[src/rtl/sd_rrarb_pkg.sv]
`default_nettype none
// ============================================================================
// Module      : sd_rrarb_pkg
// Description : Shared constants and grant helpers for the round-robin mux.
// Revision    : 1.0
// ============================================================================
package sd_rrarb_pkg;

    localparam int c_max_inputs = 16;
    localparam int c_idx_w      = $clog2(c_max_inputs);

    function automatic logic [c_max_inputs-1:0] idx_to_onehot(input logic [c_idx_w-1:0] idx);
        idx_to_onehot      = '0;
        idx_to_onehot[idx] = 1'b1;
    endfunction

endpackage
`default_nettype wire

[src/rtl/sd_rr_pick.sv]
`default_nettype none
// ============================================================================
// Module      : sd_rr_pick
// Description : Combinational round-robin picker; one-hot winner from requests.
// Revision    : 1.0
// ============================================================================
module sd_rr_pick
    import sd_rrarb_pkg::*;
#(
    parameter int inputs = 4,
    localparam int c_gw  = $clog2(inputs)
) (
    input  logic [inputs-1:0] i_req,
    input  logic [c_gw-1:0]   i_last_grant,
    output logic [inputs-1:0] o_grant
);

    logic [c_gw-1:0] w_sel;
    logic            w_found;

    // Scan starts one past the last winner and wraps, so the last winner is checked last.
    always_comb begin
        o_grant = '0;
        w_found = 1'b0;
        w_sel   = '0;
        for (int k = 1; k <= inputs; k++) begin
            w_sel = c_gw'((int'(i_last_grant) + k) % inputs);
            if (!w_found && i_req[w_sel]) begin
                o_grant = inputs'(idx_to_onehot(c_idx_w'(w_sel)));
                w_found = 1'b1;
            end
        end
    end

endmodule
`default_nettype wire

[src/rtl/sd_rrarb_mux.sv]
`default_nettype none
// ============================================================================
// Module      : sd_rrarb_mux
// Description : Round-robin arbiter/mux of srdy/drdy channels into one
//               registered output. SD_RRARB_PKTLOCK_EN enables packet locking.
// Revision    : 1.0
// ============================================================================
module sd_rrarb_mux
    import sd_rrarb_pkg::*;
#(
    parameter int width  = 8,
    parameter int inputs = 4
) (
    input  logic                    clk,
    input  logic                    reset,
    input  logic [inputs-1:0]       c_srdy,
    output logic [inputs-1:0]       c_drdy,
    input  logic [inputs*width-1:0] c_data,
    input  logic [inputs-1:0]       c_eop,
    output logic                    p_srdy,
    input  logic                    p_drdy,
    output logic [width-1:0]        p_data,
    output logic                    p_eop,
    output logic [inputs-1:0]       p_grant
);

    localparam int              c_gw       = $clog2(inputs);
    localparam logic [c_gw-1:0] c_last_rst = c_gw'(inputs - 1);

    logic                r_p_srdy;
    logic [width-1:0]    r_p_data;
    logic                r_p_eop;
    logic [inputs-1:0]   r_p_grant;
    logic [c_gw-1:0]     r_last_grant;

    logic                w_ld;
    logic [inputs-1:0]   w_elig;
    logic [inputs-1:0]   w_req;
    logic [inputs-1:0]   w_pick;
    logic [inputs-1:0]   w_grant_ok;
    logic                w_xfer;
    logic [width-1:0]    w_win_data;
    logic                w_win_eop;
    logic [c_gw-1:0]     w_win_idx;

`ifdef SD_RRARB_PKTLOCK_EN
    logic r_locked;

    // The locked channel is always the last winner, so no separate owner register is needed.
    assign w_elig = r_locked ? inputs'(idx_to_onehot(c_idx_w'(r_last_grant))) : '1;

    always_ff @(posedge clk or negedge reset) begin
        if (!reset) begin
            r_locked <= 1'b0;
        end else if (w_xfer) begin
            r_locked <= !w_win_eop;
        end
    end
`else
    assign w_elig = '1;
`endif

    assign w_ld       = !r_p_srdy || p_drdy;
    assign w_req      = c_srdy & w_elig;
    assign w_grant_ok = w_ld ? w_pick : '0;
    assign w_xfer     = |w_grant_ok;
    assign c_drdy     = reset ? w_grant_ok : '0;

    sd_rr_pick #(
        .inputs       (inputs)
    ) u_pick (
        .i_req        (w_req),
        .i_last_grant (r_last_grant),
        .o_grant      (w_pick)
    );

    always_comb begin
        w_win_data = '0;
        w_win_eop  = 1'b0;
        w_win_idx  = '0;
        for (int i = 0; i < inputs; i++) begin
            if (w_pick[i]) begin
                w_win_data = c_data[i*width +: width];
                w_win_eop  = c_eop[i];
                w_win_idx  = c_gw'(i);
            end
        end
    end

    always_ff @(posedge clk or negedge reset) begin
        if (!reset) begin
            r_p_srdy     <= 1'b0;
            r_p_data     <= '0;
            r_p_eop      <= 1'b0;
            r_p_grant    <= '0;
            r_last_grant <= c_last_rst;
        end else if (w_xfer) begin
            r_p_srdy     <= 1'b1;
            r_p_data     <= w_win_data;
            r_p_eop      <= w_win_eop;
            r_p_grant    <= w_pick;
            r_last_grant <= w_win_idx;
        end else if (r_p_srdy && p_drdy) begin
            r_p_srdy     <= 1'b0;
        end
    end

    assign p_srdy  = r_p_srdy;
    assign p_data  = r_p_data;
    assign p_eop   = r_p_eop;
    assign p_grant = r_p_grant;

endmodule
`default_nettype wire

[config.mk]
export PLATFORM = ihp-sg13g2
export DESIGN_NAME = sd_rrarb_mux
export DESIGN_NICKNAME = d
export VERILOG_FILES = /design/src/rtl/sd_rrarb_pkg.sv /design/src/rtl/sd_rr_pick.sv /design/src/rtl/sd_rrarb_mux.sv
export SDC_FILE = /design/constraint.sdc
export NUM_CORES = 1
export LEC_CHECK = 0
export BUFFER_PORTS_ARGS = -buffer_cell sg13g2_buf_2
export CORE_MARGIN = 17
export CORE_UTILIZATION = 45
export CTS_CLUSTER_DIAMETER = 120
export DETAILED_ROUTE_END_ITERATION = 10
export GPL_TIMING_DRIVEN = 0
export PLACE_DENSITY = 0.88
export SETUP_SLACK_MARGIN = 0.05
export SLEW_MARGIN = 20
export SYNTH_ARGS = -nofsm -noshare
export SYNTH_HDL_FRONTEND = slang
export SYNTH_HIERARCHICAL = 1
export SYNTH_SLANG_ARGS = --single-unit
[constraint.sdc]
create_clock -name clk -period 2.7 [get_ports clk]
set_clock_uncertainty 0.05 [all_clocks]
set_input_delay 0.405 -clock clk [delete_from_list [all_inputs] [get_ports clk]]
set_output_delay 0.405 -clock clk [all_outputs]
set_load 0.01 [all_outputs]
### After elaboration in Yosys (flattened, before gate mapping)

Cells that the tools add are included.

* output and inout port bits: 18
* input bits: 43
* bits in registers: 16

* reductions and logical operators: 15
* $add $sub $neg: 4
* muxes and demuxes: 38
* magnitude comparators: 12

Operator list (count)
* $mux 8: 4
* $mux 4: 6
* $lt 2x5->1 const B: 4
* $mux 1: 18
* $lt 2x3->1 const B: 4
* $bmux 1 s2: 4
* $demux 1 s2: 4
* $ge 2x1->1 const B: 4
* $logic_and 1x1->1: 8
* $add 2x1->2 const B: 2
* $add 2x2->2 const B: 2
* $logic_not 1->1: 4
* $mux 2: 2
* $reduce_or 4->1: 1
* $reduce_bool 2->1: 1
* $logic_or 1x1->1: 1

### Depth between registers and ports, before layout

Gate-level depths: netlist of the first run.

* depth after elaboration: 17
* gate-level depth with buffers: 10

### By module

The synthesis of the first run kept the hierarchy.

By module, submodules not included
* sd_rrarb_mux: area an instance 1694.2 um2, cells an instance 117, instances 1
* sd_rr_pick: area an instance 190.5 um2, cells an instance 21, instances 1

### Worst setup path before layout of the first run

OpenSTA, ideal clock, no wires.

* path kind: input -> output
* start point: input port c_srdy[3]
* end point: output port c_drdy[2]
* buffers on the path: 2
* setup slack: 1.136 ns
* cell stages on the path: 5
* arrival time: 1.109 ns
* cells stage by stage: a21o_1 > a221oi_1 > buf_8 > buf_1 > and2_1

* cells in the longest elaborated chain, start to end: 14
* elaborated cells on any way between the ends: 23
* classes of those cells: mux (17); reduce/logical (6)

Ends and longest elaborated chain
* start, declared: RTL line sd_rrarb_mux.sv:16 `input logic [inputs-1:0] c_srdy,`
* $bmux 1 s2: RTL line sd_rr_pick.sv:28 `if (!w_found && i_req[w_sel]) begin`
* $mux 1 (not written as such): RTL line sd_rr_pick.sv:28
* $mux 1: RTL line sd_rr_pick.sv:28
* $logic_not 1->1: RTL line sd_rr_pick.sv:28
* $logic_and 1x1->1: RTL line sd_rr_pick.sv:28
* $mux 1: RTL line sd_rr_pick.sv:28
* $logic_not 1->1: RTL line sd_rr_pick.sv:28
* $logic_and 1x1->1: RTL line sd_rr_pick.sv:28
* $mux 1: RTL line sd_rr_pick.sv:28
* $logic_not 1->1: RTL line sd_rr_pick.sv:28
* $logic_and 1x1->1: RTL line sd_rr_pick.sv:28
* $mux 4 (*): RTL line sd_rr_pick.sv:28
* via w_pick[2]: RTL line sd_rrarb_mux.sv:39 `logic [inputs-1:0] w_pick;`
* $mux 4 (*): RTL line sd_rrarb_mux.sv:65 `assign w_grant_ok = w_ld ? w_pick : '0;`
* $mux 4 (*): RTL line sd_rrarb_mux.sv:67 `assign c_drdy = reset ? w_grant_ok : '0;`
* end, declared: RTL line sd_rrarb_mux.sv:17 `output logic [inputs-1:0] c_drdy,`

The timed path passes the listed nets; every way through them passes the cells marked *. The select of a mux whose other input is x is not followed.

### Worst setup path after layout of the first run

* start point: register r_last_grant[1]
* end point: output port c_drdy[2]

* cells in the longest elaborated chain, start to end: 15
* elaborated cells on any way between the ends: 47
* classes of those cells: add/sub (4); order compare (8); mux (25); reduce/logical (10)

Ends and longest elaborated chain
* start, declared: RTL line sd_rrarb_mux.sv:34 `logic [c_gw-1:0] r_last_grant;`
* start signal, assigned: RTL line sd_rrarb_mux.sv:96 `r_last_grant <= c_last_rst;`
* start signal, assigned: RTL line sd_rrarb_mux.sv:102 `r_last_grant <= w_win_idx;`
* parallel branches: the longest is 12 deep, another holds $lt 2x5->1
* $mux 4 (*): RTL line sd_rr_pick.sv:28
* via w_pick[2]: RTL line sd_rrarb_mux.sv:39
* $mux 4 (*): RTL line sd_rrarb_mux.sv:65
* $mux 4 (*): RTL line sd_rrarb_mux.sv:67

Mark *: on every way through the listed nets, which the timed path passes. The select of a mux whose other input is x is not followed.

==> results of run 1 <==
## state kept, by name, summed over array words and instances (netlist names)
signal and flops:
r_last_grant 2, p_srdy 1, p_eop 1, p_grant 4, p_data 8
## power groups by stage
stage / sequential, mW / combinational (mW) / clock (mW)
5_1_grt: 0.521 / 0.558 / 0.101
6_report: 0.514 / 0.508 / 0.0906
3_3_place_gp: 0.514 / 0.459 / 0
3_5_place_dp: 0.518 / 0.502 / 0
2_1_floorplan: 0.533 / 0.278 / 0
4_1_cts: 0.514 / 0.503 / 0.0917
## logic make-up (layout without fill, tap and decap cells)
kind of cell | count (synthesis) | in the layout | share of synthesized area [%]
AOI/OAI and AO/OA | 54 | 54 | 28.1
muxes | 1 | 1 | 0.963
and+or+nand+nor | 46 | 46 | 21.3
DFF | 16 | 16 | 41.6
buffers and inverters | 21 | 96 | 8.09
## Yosys cell counts
master    instances  area share, %
nand3_1           1           0.48
and2_1            5            2.4
buf_2             3            1.4
mux2_1            1           0.96
nand2_1          11            4.2
dfrbpq_1         16             42
buf_8             1            1.3
nor2_1           12            4.6
nor2b_1           1           0.48
a21o_1            2            1.3
or2_1             2           0.96
a21oi_1          21             10
nor4_2            2            2.3
a221oi_1          1           0.77
a21oi_2           1           0.77
buf_1             5            1.9
inv_1            12            3.5
nand2b_1         12            5.8
o21ai_1          17            8.2
a22oi_1          12            6.9
## layer usage
| metal | vias up | global-route usage, % | part of all wire (%) | routed length, um |
|---|---|---|---|---|
| Metal5 | - | 0 | 0 | 0 |
| Metal1 | 637 | - | - | - |
| Metal3 | 41 | 12.4 | 45 | 2500 |
| Metal4 | 0 | 0.204 | 3.0 | 165 |
| Metal2 | 603 | 21.1 | 52 | 2920 |
## final cells by class
| class | count | area (um2) |
|---|---|---|
| Buffer | 9 | 87.1 |
| Clock buffer | 5 | 45.4 |
| Fill cell | 209 | 1340 |
| Inverter | 12 | 65.3 |
| Multi-Input combinational cell | 101 | 949 |
| Sequential cell | 16 | 784 |
| Timing Repair Buffer | 70 | 617 |
## critical path: cells and delay by family, from the launching register on
| kind | cells | cell delay [ns] |
|---|---|---|
| flops | 1 | 0.20 |
| simple gates | 1 | 0.14 |
| compound gates | 2 | 0.36 |
| buf+inv | 5 | 0.65 |
## worst paths after layout
| check | startpoint | to | slack [ns] |
|---|---|---|---|
| max in group asynchronous | reset | p_grant[1] | 1.66 |
| min in group asynchronous | reset | r_last_grant[0] | 0.35 |
| worst max register to register | r_last_grant[1] | p_data[0] | 1.09 |
| worst min register to register | p_data[2] | p_data[2] | 0.26 |
| worst min-delay path | p_data[2] | p_data[2] | 0.26 |
| worst max-delay path | r_last_grant[1] | c_drdy[2] | 0.72 |
==> summary.md, run 1 <==
| Metric | Value |
|---|---|
| Status | `completed` |
| Psw | `around 0.38 mW` |
| Ant. Diodes | `0` |
| Mapped Cells | `approximately 140` |
| Mapped cell area | `approximately 1900 um2` |
| Post-CTS setup buffers | `0` |
| Number of library cell types mapped by synthesis | `20` |
| Setup TNS | `0 ns` |
| H-tree depth | `2` |
| DP Worst Slack | `0.768 ns` |
| Post-synthesis net count | `around 180` |
| Synthesized flop and latch total | `16` |
| WHS Path Cells | `2` |
| Die Ht | `98.7 um` |
| Seq/Total Area, Yosys | `around 42%` |
| Most frequent cells in the layout | `68 x buf_2, 21 x a21oi_1, 17 x o21ai_1` |
| DPL Wire Length | `approximately 4.7 mm` |
| I/O Pins | `61` |
| Post-Layout Inst Area | `between 2000 and 3000 um2` |
| Worst hold path class | `reg2reg` |
| Avg Cell Area, Syn | `between 10 and 15 um2` |
| CP startpoint kind | `flip-flop` |
| Nets | `between 200 and 300` |
| CTS resizes | `0` |
| CP dominant cell by count | `buf_1` |
| Slowest CP cell | `a221oi_1` |
| # hold bufs at CTS | `0` |
| Final WS setup | `0.721 ns` |
| TritonCTS Buffers | `5` |
| Core area | `just under 4000 um2` |
| Vias after detailed routing | `between 1,000 and 1,500` |
| Slew Limit Fails | `0` |
| Final core utilization | `between 60% and 70%` |
| Fin crit period | `a little under 2 ns` |
| CTS max path bufs | `2` |
| CP peak stage delay | `roughly 0.22 ns` |
| Rel. slew slack | `between 80% and 90%` |
| Largest net degree at the start of global routing | `9` |
| Critical path class | `reg2out` |
| Most common cell after layout, fill and taps aside | `buf_2` |
| Routed len/inst | `about 26 um` |
| Grt ovf | `0` |
| Seq pwr share | `roughly 46%` |
| Die Wd | `approximately 99 um` |
| DR vias/cell | `6.01` |
| Placed Instance Area | `between 2000 and 3000 um2` |
| YS warnings | `4` |
| Leakage | `99.3 nW` |
| CP cell instances | `inv_1 > a21o_1 > a221oi_1 > buf_8 > buf_1 > buf_1 > and2_1 > buf_2` |
| Part of the cycle the worst path needs | `73.3%` |
| Maximum vdd drop | `3.60 mV` |
| Maximum Capacitance Violations | `0` |
| Minimum hold slack | `~0.26 ns` |
| Placed Cells | `208` |
| Worst Tran Pin Value | `0.268 ns` |
| Max Clk Rate | `0.505 GHz` |
| GPL Wtd Cong | `about 0.53` |
| Logic gate share of total power | `a little under half` |
| CTS tree | `built` |
| Cells on worst reg2reg path | `10` |
| # setup viols final | `0` |
| # clock sinks | `16` |
| Clock-pin slew on the worst setup and hold paths | `roughly 0.05 ns` |
| DRT antenna net count | `0` |
| Hold Fails Final Rpt | `0` |
| Pre-antenna DRT Iters | `4` |
| Worst Path Max Fanout | `8` |
| N_taps | `0` |
| First-pass GRT wire length | `8.48 mm` |
| Layout area overhead | `35.1%` |
| Share of cells above drive strength 1 | `33.8%` |
| Internal | `roughly 0.73 mW` |
| Worst skew pair latency | `roughly 0.19 ns` |
| RSZ-0062 raised after global routing | `no` |
| CP required | `approximately 2.3 ns` |
| Non-filler cells, final | `~210` |
| Die area | `about 9700 um2` |
| Effective utilization at floorplan | `48.5%` |
| Worst Setup End Kind | `primary output` |
| Detailed Route Iter0 Violations | `119` |
| Initial antenna violation count | `0` |
| Pwr Total | `1.11 mW` |
| Arrival @ worst endpoint | `approximately 1.5 ns` |
| Pwr/cell area | `437 nW/um2` |
| Switching part of the total | `between 30% and 40%` |
| Root buffer cell | `buf_2` |
| DRC Markers | `0` |
| Total global-route track usage | `between 8 and 9%` |
| Vias in the first global route | `1,295` |
| Max-fanout violation count | `0` |
| PortBufs | `60` |
| FP Rows | `16` |
| Share of total power in the clock network | `under 10%` |
| Routed wire length | `5.59 mm` |
Power figures use the tool's default switching activity.
==> inputs of run 2 (changes only) <==
Settings changed: CORE_UTILIZATION 45 to 42, PLACE_DENSITY 0.88 to 0.87.
Clock period 2.7 ns to 1.7 ns, I/O delays scaled along.
==> run 2 against run 1 <==
Effect of this change:
- final cell count is 0.94% higher
- critical path depth is the same
- largest power group is now combinational logic
- hold slack got worse by 0.042 ns
- combinational power is 63% higher
- die area increased by 4.7%
==> summary.md, run 2 (synthesized netlist as in run 1, its figures left out) <==
| Metric | Value |
|---|---|
| DRC Markers | `0 (unchanged)` |
| Slew Limit Fails | `0 (unchanged)` |
| CTS tree | `built (unchanged)` |
| Share of total power in the clock network | `7.4% (was 8.1%)` |
| Core area | `4260 um2 (was 3890 um2)` |
| FP Rows | `17 (was 16)` |
| # hold bufs at CTS | `0 (unchanged)` |
| Worst Tran Pin Value | `0.212 ns (was 0.268 ns)` |
| CP delay by family, top | `buffers and inverters (unchanged)` |
| Arrival @ worst endpoint | `1.25 ns (was 1.52 ns)` |
| Leakage | `118 nW (was 99.3 nW)` |
| Pwr/cell area | `685 nW/um2 (was 437 nW/um2)` |
| Die Wd | `101 um (was 98.7 um)` |
| Root buffer cell | `buf_2 (unchanged)` |
| Multi-input logic area | `949 um2 (unchanged)` |
| # clock sinks | `16 (unchanged)` |
| Die Ht | `101 um (was 98.7 um)` |
| DRT antenna net count | `0 (unchanged)` |
| Maximum vdd drop | `5.39 mV (was 3.60 mV)` |
| Seq pwr share | `45.9% (was 46.2%)` |
| # setup viols final | `0 (unchanged)` |
| Vias after detailed routing | `1,230 (was 1,281)` |
| Hold Fails Final Rpt | `0 (unchanged)` |
| Fin crit period | `around 1.6 ns` |
| Ant. Diodes | `0 (unchanged)` |
| Share of cells above drive strength 1 | `35.8% (was 33.8%)` |
| Grt ovf | `0 (unchanged)` |
| I/O Pins | `61 (unchanged)` |
| CP required | `1.39 ns (was 2.25 ns)` |
| Total global-route track usage | `6.92% (was 8.17%)` |
| First-pass GRT wire length | `7.88 mm (was 8.48 mm)` |
| Post-Layout Inst Area | `2590 um2 (was 2550 um2)` |
| Detailed Route Iter0 Violations | `79 (was 119)` |
| Worst path bufs/invs | `5 (unchanged)` |
| Die area | `10,200 um2 (was 9750 um2)` |
| DPL Wire Length | `4.36 mm (was 4.71 mm)` |
| DR vias/cell | `5.72 (was 6.01)` |
| Most common cell after layout, fill and taps aside | `buf_2 (unchanged)` |
| Max-fanout violation count | `0 (unchanged)` |
| Layout area overhead | `37.4% (was 35.1%)` |
| CTS max path bufs | `2 (unchanged)` |
| Effective utilization at floorplan | `44.3% (was 48.5%)` |
| Part of the cycle the worst path needs | `a little over 90%` |
| TritonCTS Buffers | `5 (unchanged)` |
| N_taps | `0 (unchanged)` |
| Most frequent cells in the layout | `69 x buf_2, 21 x a21oi_1, 17 x o21ai_1 (was 68 x buf_2, 21 x a21oi_1, 17 x o21ai_1)` |
| Slowest CP cell | `dfrbpq_1 (was a221oi_1)` |
| Reg area | `784 um2 (unchanged)` |
| GPL Wtd Cong | `0.570 (was 0.526)` |
| Worst Setup End Kind | `primary output (unchanged)` |
| Routed wire length | `5.14 mm (was 5.59 mm)` |
| Largest net degree at the start of global routing | `9 (unchanged)` |
| Internal | `1.18 mW (was 0.728 mW)` |
| RSZ-0062 raised after global routing | `yes (was no)` |
| PortBufs | `60 (unchanged)` |
| Rel. slew slack | `91.5% (was 89.3%)` |
| Maximum Capacitance Violations | `0 (unchanged)` |
| Placed Instance Area | `2500 um2 (unchanged)` |
| CP cell instances | `inv_2 > a21o_1 > a221oi_1 > buf_8 > buf_1 > buf_8 > and2_1 > buf_2 (was inv_1 > a21o_1 > a221oi_1 > buf_8 > buf_1 > buf_1 > and2_1 > buf_2)` |
| Fill cell total of the finished layout | `248 (was 209)` |
| Max Clk Rate | `0.641 GHz` |
| H-tree depth | `2 (unchanged)` |
| Initial antenna violation count | `0 (unchanged)` |
| Switching part of the total | `33.5% (was 34.6%)` |
| Worst skew pair latency | `0.18 ns (was 0.19 ns)` |
| CP peak stage delay | `0.20 ns (was 0.22 ns)` |
| Routed len/inst | `23.9 um (was 26.2 um)` |
| CP startpoint kind | `flip-flop (unchanged)` |
| Critical path class | `reg2out (unchanged)` |
| Worst hold path class | `in2async (was reg2reg)` |
| Final core utilization | `60.9% (was 65.5%)` |
| Status | `completed (unchanged)` |
| Logic gate share of total power | `46.7% (was 45.6%)` |
| Max FFs per register | `8 (unchanged)` |
| Nets | `260 (was 258)` |
| Psw | `0.595 mW (was 0.385 mW)` |
| Setup TNS | `0 ns (unchanged)` |
| CP dominant cell by count | `buf_8 (was buf_1)` |
| Worst Path Max Fanout | `8 (unchanged)` |
| Clock-pin slew on the worst setup and hold paths | `0.05 ns (about the same)` |
| Pre-antenna DRT Iters | `4 (unchanged)` |
| Vias in the first global route | `1,191 (was 1,295)` |
-- run 2: changes by cell type in the layout (fill, tap and decap cells not counted) --
cell	change
buf_1	-1
buf_2	+1
buf_4	+1
buf_8	+1
inv_1	-2
inv_2	+2
-- run 2: path summary, 6_finish.rpt --
kind,start,endpoint,slack (ns),cells after the start
min in group clk,c_data[3],p_data[3],0.24,3
worst min register to register,p_grant[0],p_grant[0],0.25,2
worst min-delay path,reset,r_last_grant[0],0.22,1
max in group asynchronous,reset,p_grant[0],0.87,3
worst max-delay path,r_last_grant[1],c_drdy[2],0.14,8
worst max register to register,r_last_grant[1],p_data[0],0.20,10
-- run 2: area by class of cell --
| type | count | share of cell area, % |
|---|---|---|
| inverters | 12 | 2.66 |
| flip-flops and latches | 16 | 30.3 |
| repair buffers | 72 | 25.3 |
| clock buffers | 5 | 1.75 |
| multi-input cells | 101 | 36.6 |
| plain buffers | 9 | 3.43 |
-- run 2: stage by stage --
step / hold WS, ns / power [mW] / cells / setup WS (ns)
2_1_floorplan: 0.253 / 1.29 / 138 / 0.414
3_3_place_gp: 0.240 / 1.56 / 198 / 0.106
3_5_place_dp: 0.246 / 1.62 / 208 / 0.0631
4_1_cts: 0.213 / 1.75 / 214 / 0.0304
5_1_grt: 0.205 / 1.89 / 215 / 0.0267
6_report: 0.218 / 1.77 / 215 / 0.141
-- run 2: power groups by stage --
stage	Clock [mW]	Sequential, mW	Combinational [mW]
2_1_floorplan	0	0.847	0.442
3_3_place_gp	0	0.817	0.741
3_5_place_dp	0	0.819	0.798
4_1_cts	0.133	0.813	0.807
5_1_grt	0.148	0.827	0.918
6_report	0.130	0.815	0.829
-- run 2: repair_timing --
item / in CTS / in global routing
gates resized for setup: 2 / 6
pin swaps: 1 / 1
setup buffers: 1 / 1
endpoints found under the setup margin: 3 / 11
hold endpoints to repair: 0 / 0
-- run 2: routing by layer --
layer   vias up  track usage (%)  routed length, um
Metal5        -                0                  0
Metal4        0                0                 61
Metal3       20             11.2               2470
Metal2      566             17.3               2610
Metal1      644                -                  -
==> inputs of run 3 (changes only) <==
Settings changed: CORE_MARGIN 17 to 20, CORE_UTILIZATION 42 to 45, PLACE_DENSITY 0.87 to 0.88.
Clock period 1.7 ns to 1.6 ns, I/O delays scaled along.
==> run 3 against run 2 <==
Effect of this change:
- register-to-register slack got worse by 0.08 ns
- design area rose by 3.2%
- sequential share of layout area decreased by 0.86 points
- clock power grew 15%
- critical path depth unchanged
- first-iteration DRC count increased by 41%
- largest cell class unchanged
- die area rose by 7.5%
- global-route usage rose by 0.27 points
- non-clock buffer count up 1
- total power grew 11%
- hold slack lost 0.012 ns
- via count up 5.0%
==> summary.md, run 3 (synthesized netlist as in run 1, its figures left out) <==
| Metric | Value |
|---|---|
| Grt ovf | `0 (unchanged)` |
| Arrival @ worst endpoint | `1.22 ns (was 1.25 ns)` |
| # clock sinks | `16 (unchanged)` |
| Clock-pin slew on the worst setup and hold paths | `0.05 ns (about the same)` |
| Max-fanout violation count | `0 (unchanged)` |
| Placed Cells | `208 (unchanged)` |
| Routed len/inst | `26.9 um (was 23.9 um)` |
| CP delay by family, top | `buffers and inverters (unchanged)` |
| Critical path class | `reg2out (unchanged)` |
| First-pass GRT wire length | `8.42 mm (was 7.88 mm)` |
| CP startpoint kind | `flip-flop (unchanged)` |
| Effective utilization at floorplan | `48.5% (was 44.3%)` |
| GPL Wtd Cong | `0.563 (was 0.570)` |
| RSZ-0062 raised after global routing | `yes (unchanged)` |
| I/O Pins | `61 (unchanged)` |
| FP Rows | `16 (was 17)` |
| CP peak stage delay | `0.22 ns (was 0.20 ns)` |
| Pwr/cell area | `739 nW/um2 (was 685 nW/um2)` |
| Critical path depth | `8 (unchanged)` |
| Most common cell after layout, fill and taps aside | `buf_2 (unchanged)` |
| Worst Path Max Fanout | `8 (unchanged)` |
| Vias after detailed routing | `1,291 (was 1,230)` |
| CTS tree | `built (unchanged)` |
| CP cell instances | `inv_4 > a21o_1 > a221oi_1 > buf_8 > buf_8 > buf_8 > and2_1 > buf_2 (was inv_2 > a21o_1 > a221oi_1 > buf_8 > buf_1 > buf_8 > and2_1 > buf_2)` |
| Vias in the first global route | `1,265 (was 1,191)` |
| Worst skew pair latency | `0.18 ns (about the same)` |
| Largest net degree at the start of global routing | `9 (unchanged)` |
| DRT antenna net count | `0 (unchanged)` |
| Nets | `261 (was 260)` |
| DR vias/cell | `5.98 (was 5.72)` |
| Die Wd | `105 um (was 101 um)` |
| Pre-antenna DRT Iters | `4 (unchanged)` |
| Cells on worst reg2reg path | `9 (was 10)` |
| Rel. slew slack | `91.0% (was 91.5%)` |
| Leakage | `93.3 nW (was 118 nW)` |
| CTS max path bufs | `2 (unchanged)` |
| Die Ht | `105 um (was 101 um)` |
| H-tree depth | `2 (unchanged)` |
| Detailed Route Iter0 Violations | `111 (was 79)` |
| Worst Setup End Kind | `primary output (unchanged)` |
| Max FFs per register | `8 (unchanged)` |
| Total global-route track usage | `7.19% (was 6.92%)` |
| Fin crit period | `1.51 ns` |
| # setup viols final | `0 (unchanged)` |
| Initial antenna violation count | `0 (unchanged)` |
| Non-filler cells, final | `216 (was 215)` |
| Worst path bufs/invs | `5 (unchanged)` |
| DPL Wire Length | `4.81 mm (was 4.36 mm)` |
| CP dominant cell by count | `buf_8 (unchanged)` |
| Maximum Capacitance Violations | `0 (unchanged)` |
| Part of the cycle the worst path needs | `between 90% and 100%` |
| Layout area overhead | `41.8% (was 37.4%)` |
| Crit path from | `r_last_grant[1] (unchanged)` |
| Maximum vdd drop | `5.75 mV (was 5.39 mV)` |
| Setup TNS | `0 ns (unchanged)` |
| Slowest CP cell | `a221oi_1 (was dfrbpq_1)` |
| Die area | `11,000 um2 (was 10,200 um2)` |
| CP required | `1.31 ns (was 1.39 ns)` |
| Hold Fails Final Rpt | `0 (unchanged)` |
| Root buffer cell | `buf_2 (unchanged)` |
| Core area | `3890 um2 (was 4260 um2)` |
| Worst Tran Pin Value | `0.226 ns (was 0.212 ns)` |
| Most frequent cells in the layout | `70 x buf_2, 21 x a21oi_1, 17 x o21ai_1 (was 69 x buf_2, 21 x a21oi_1, 17 x o21ai_1)` |
| Reg2Reg Launch Point | `r_last_grant[1] (unchanged)` |
| N_taps | `0 (unchanged)` |
| Minimum hold slack | `0.205 ns (was 0.218 ns)` |
| DRC Markers | `0 (unchanged)` |
| PortBufs | `60 (unchanged)` |
| Final core utilization | `68.7% (was 60.9%)` |
| TritonCTS Buffers | `5 (unchanged)` |
| Share of cells above drive strength 1 | `38.9% (was 35.8%)` |
| Worst hold path class | `in2async (unchanged)` |
| Routed wire length | `5.80 mm (was 5.14 mm)` |
| Status | `completed (unchanged)` |
| Slew Limit Fails | `0 (unchanged)` |
| Ant. Diodes | `0 (unchanged)` |
| Max Clk Rate | `0.661 GHz` |
run 3: power by group:
part           total [mW]  switching [mW]  internal, mW
Combinational       0.952           0.514         0.438
Clock               0.149          0.0874        0.0618
Sequential          0.875          0.0640         0.811
Total                1.98           0.665          1.31
run 3: through the flow:
stage | worst slack [ns] | power, mW | instance area, um2
finish | 0.0867 | 1.98 | 2670
global route | 0.0102 | 2.09 | 2670
CTS | 0.0616 | 1.92 | 2600
detailed placement | 0.00325 | 1.72 | 2500
global placement | 0.0415 | 1.64 | 2430
floorplan | 0.314 | 1.37 | 1890
run 3: worst paths after layout:
path / end / slack (ns)
max: c_drdy[2] / 0.09
min: r_last_grant[0] / 0.21
min in group clk: p_data[3] / 0.22
min reg2reg: p_data[7] / 0.26
max reg2reg: p_data[5] / 0.12
max in group asynchronous: p_grant[2] / 0.74
run 3: cell type report:
cell class | instances | area, um2
Sequential cell | 16 | 786
Inverter | 12 | 74.4
Timing Repair Buffer | 73 | 693
Fill cell | 211 | 1220
Buffer | 9 | 125
Multi-Input combinational cell | 101 | 949
Clock buffer | 5 | 45.4
run 3: per-layer routing:
metal / GRT usage [%] / vias to the layer above / wire length [um]
Metal4: 0.227 / 0 / 329
Metal2: 18.4 / 590 / 2870
Metal5: 0 / - / 0
Metal3: 11.2 / 60 / 2600
Metal1: - / 641 / -
run 3: timing repair:
action                     CTS  global route
cloned                       0             0
resized for setup           13             9
setup buffers                1             2
hold buffers                 0             0
setup endpoints to repair   12            12
pin swaps                    2             1
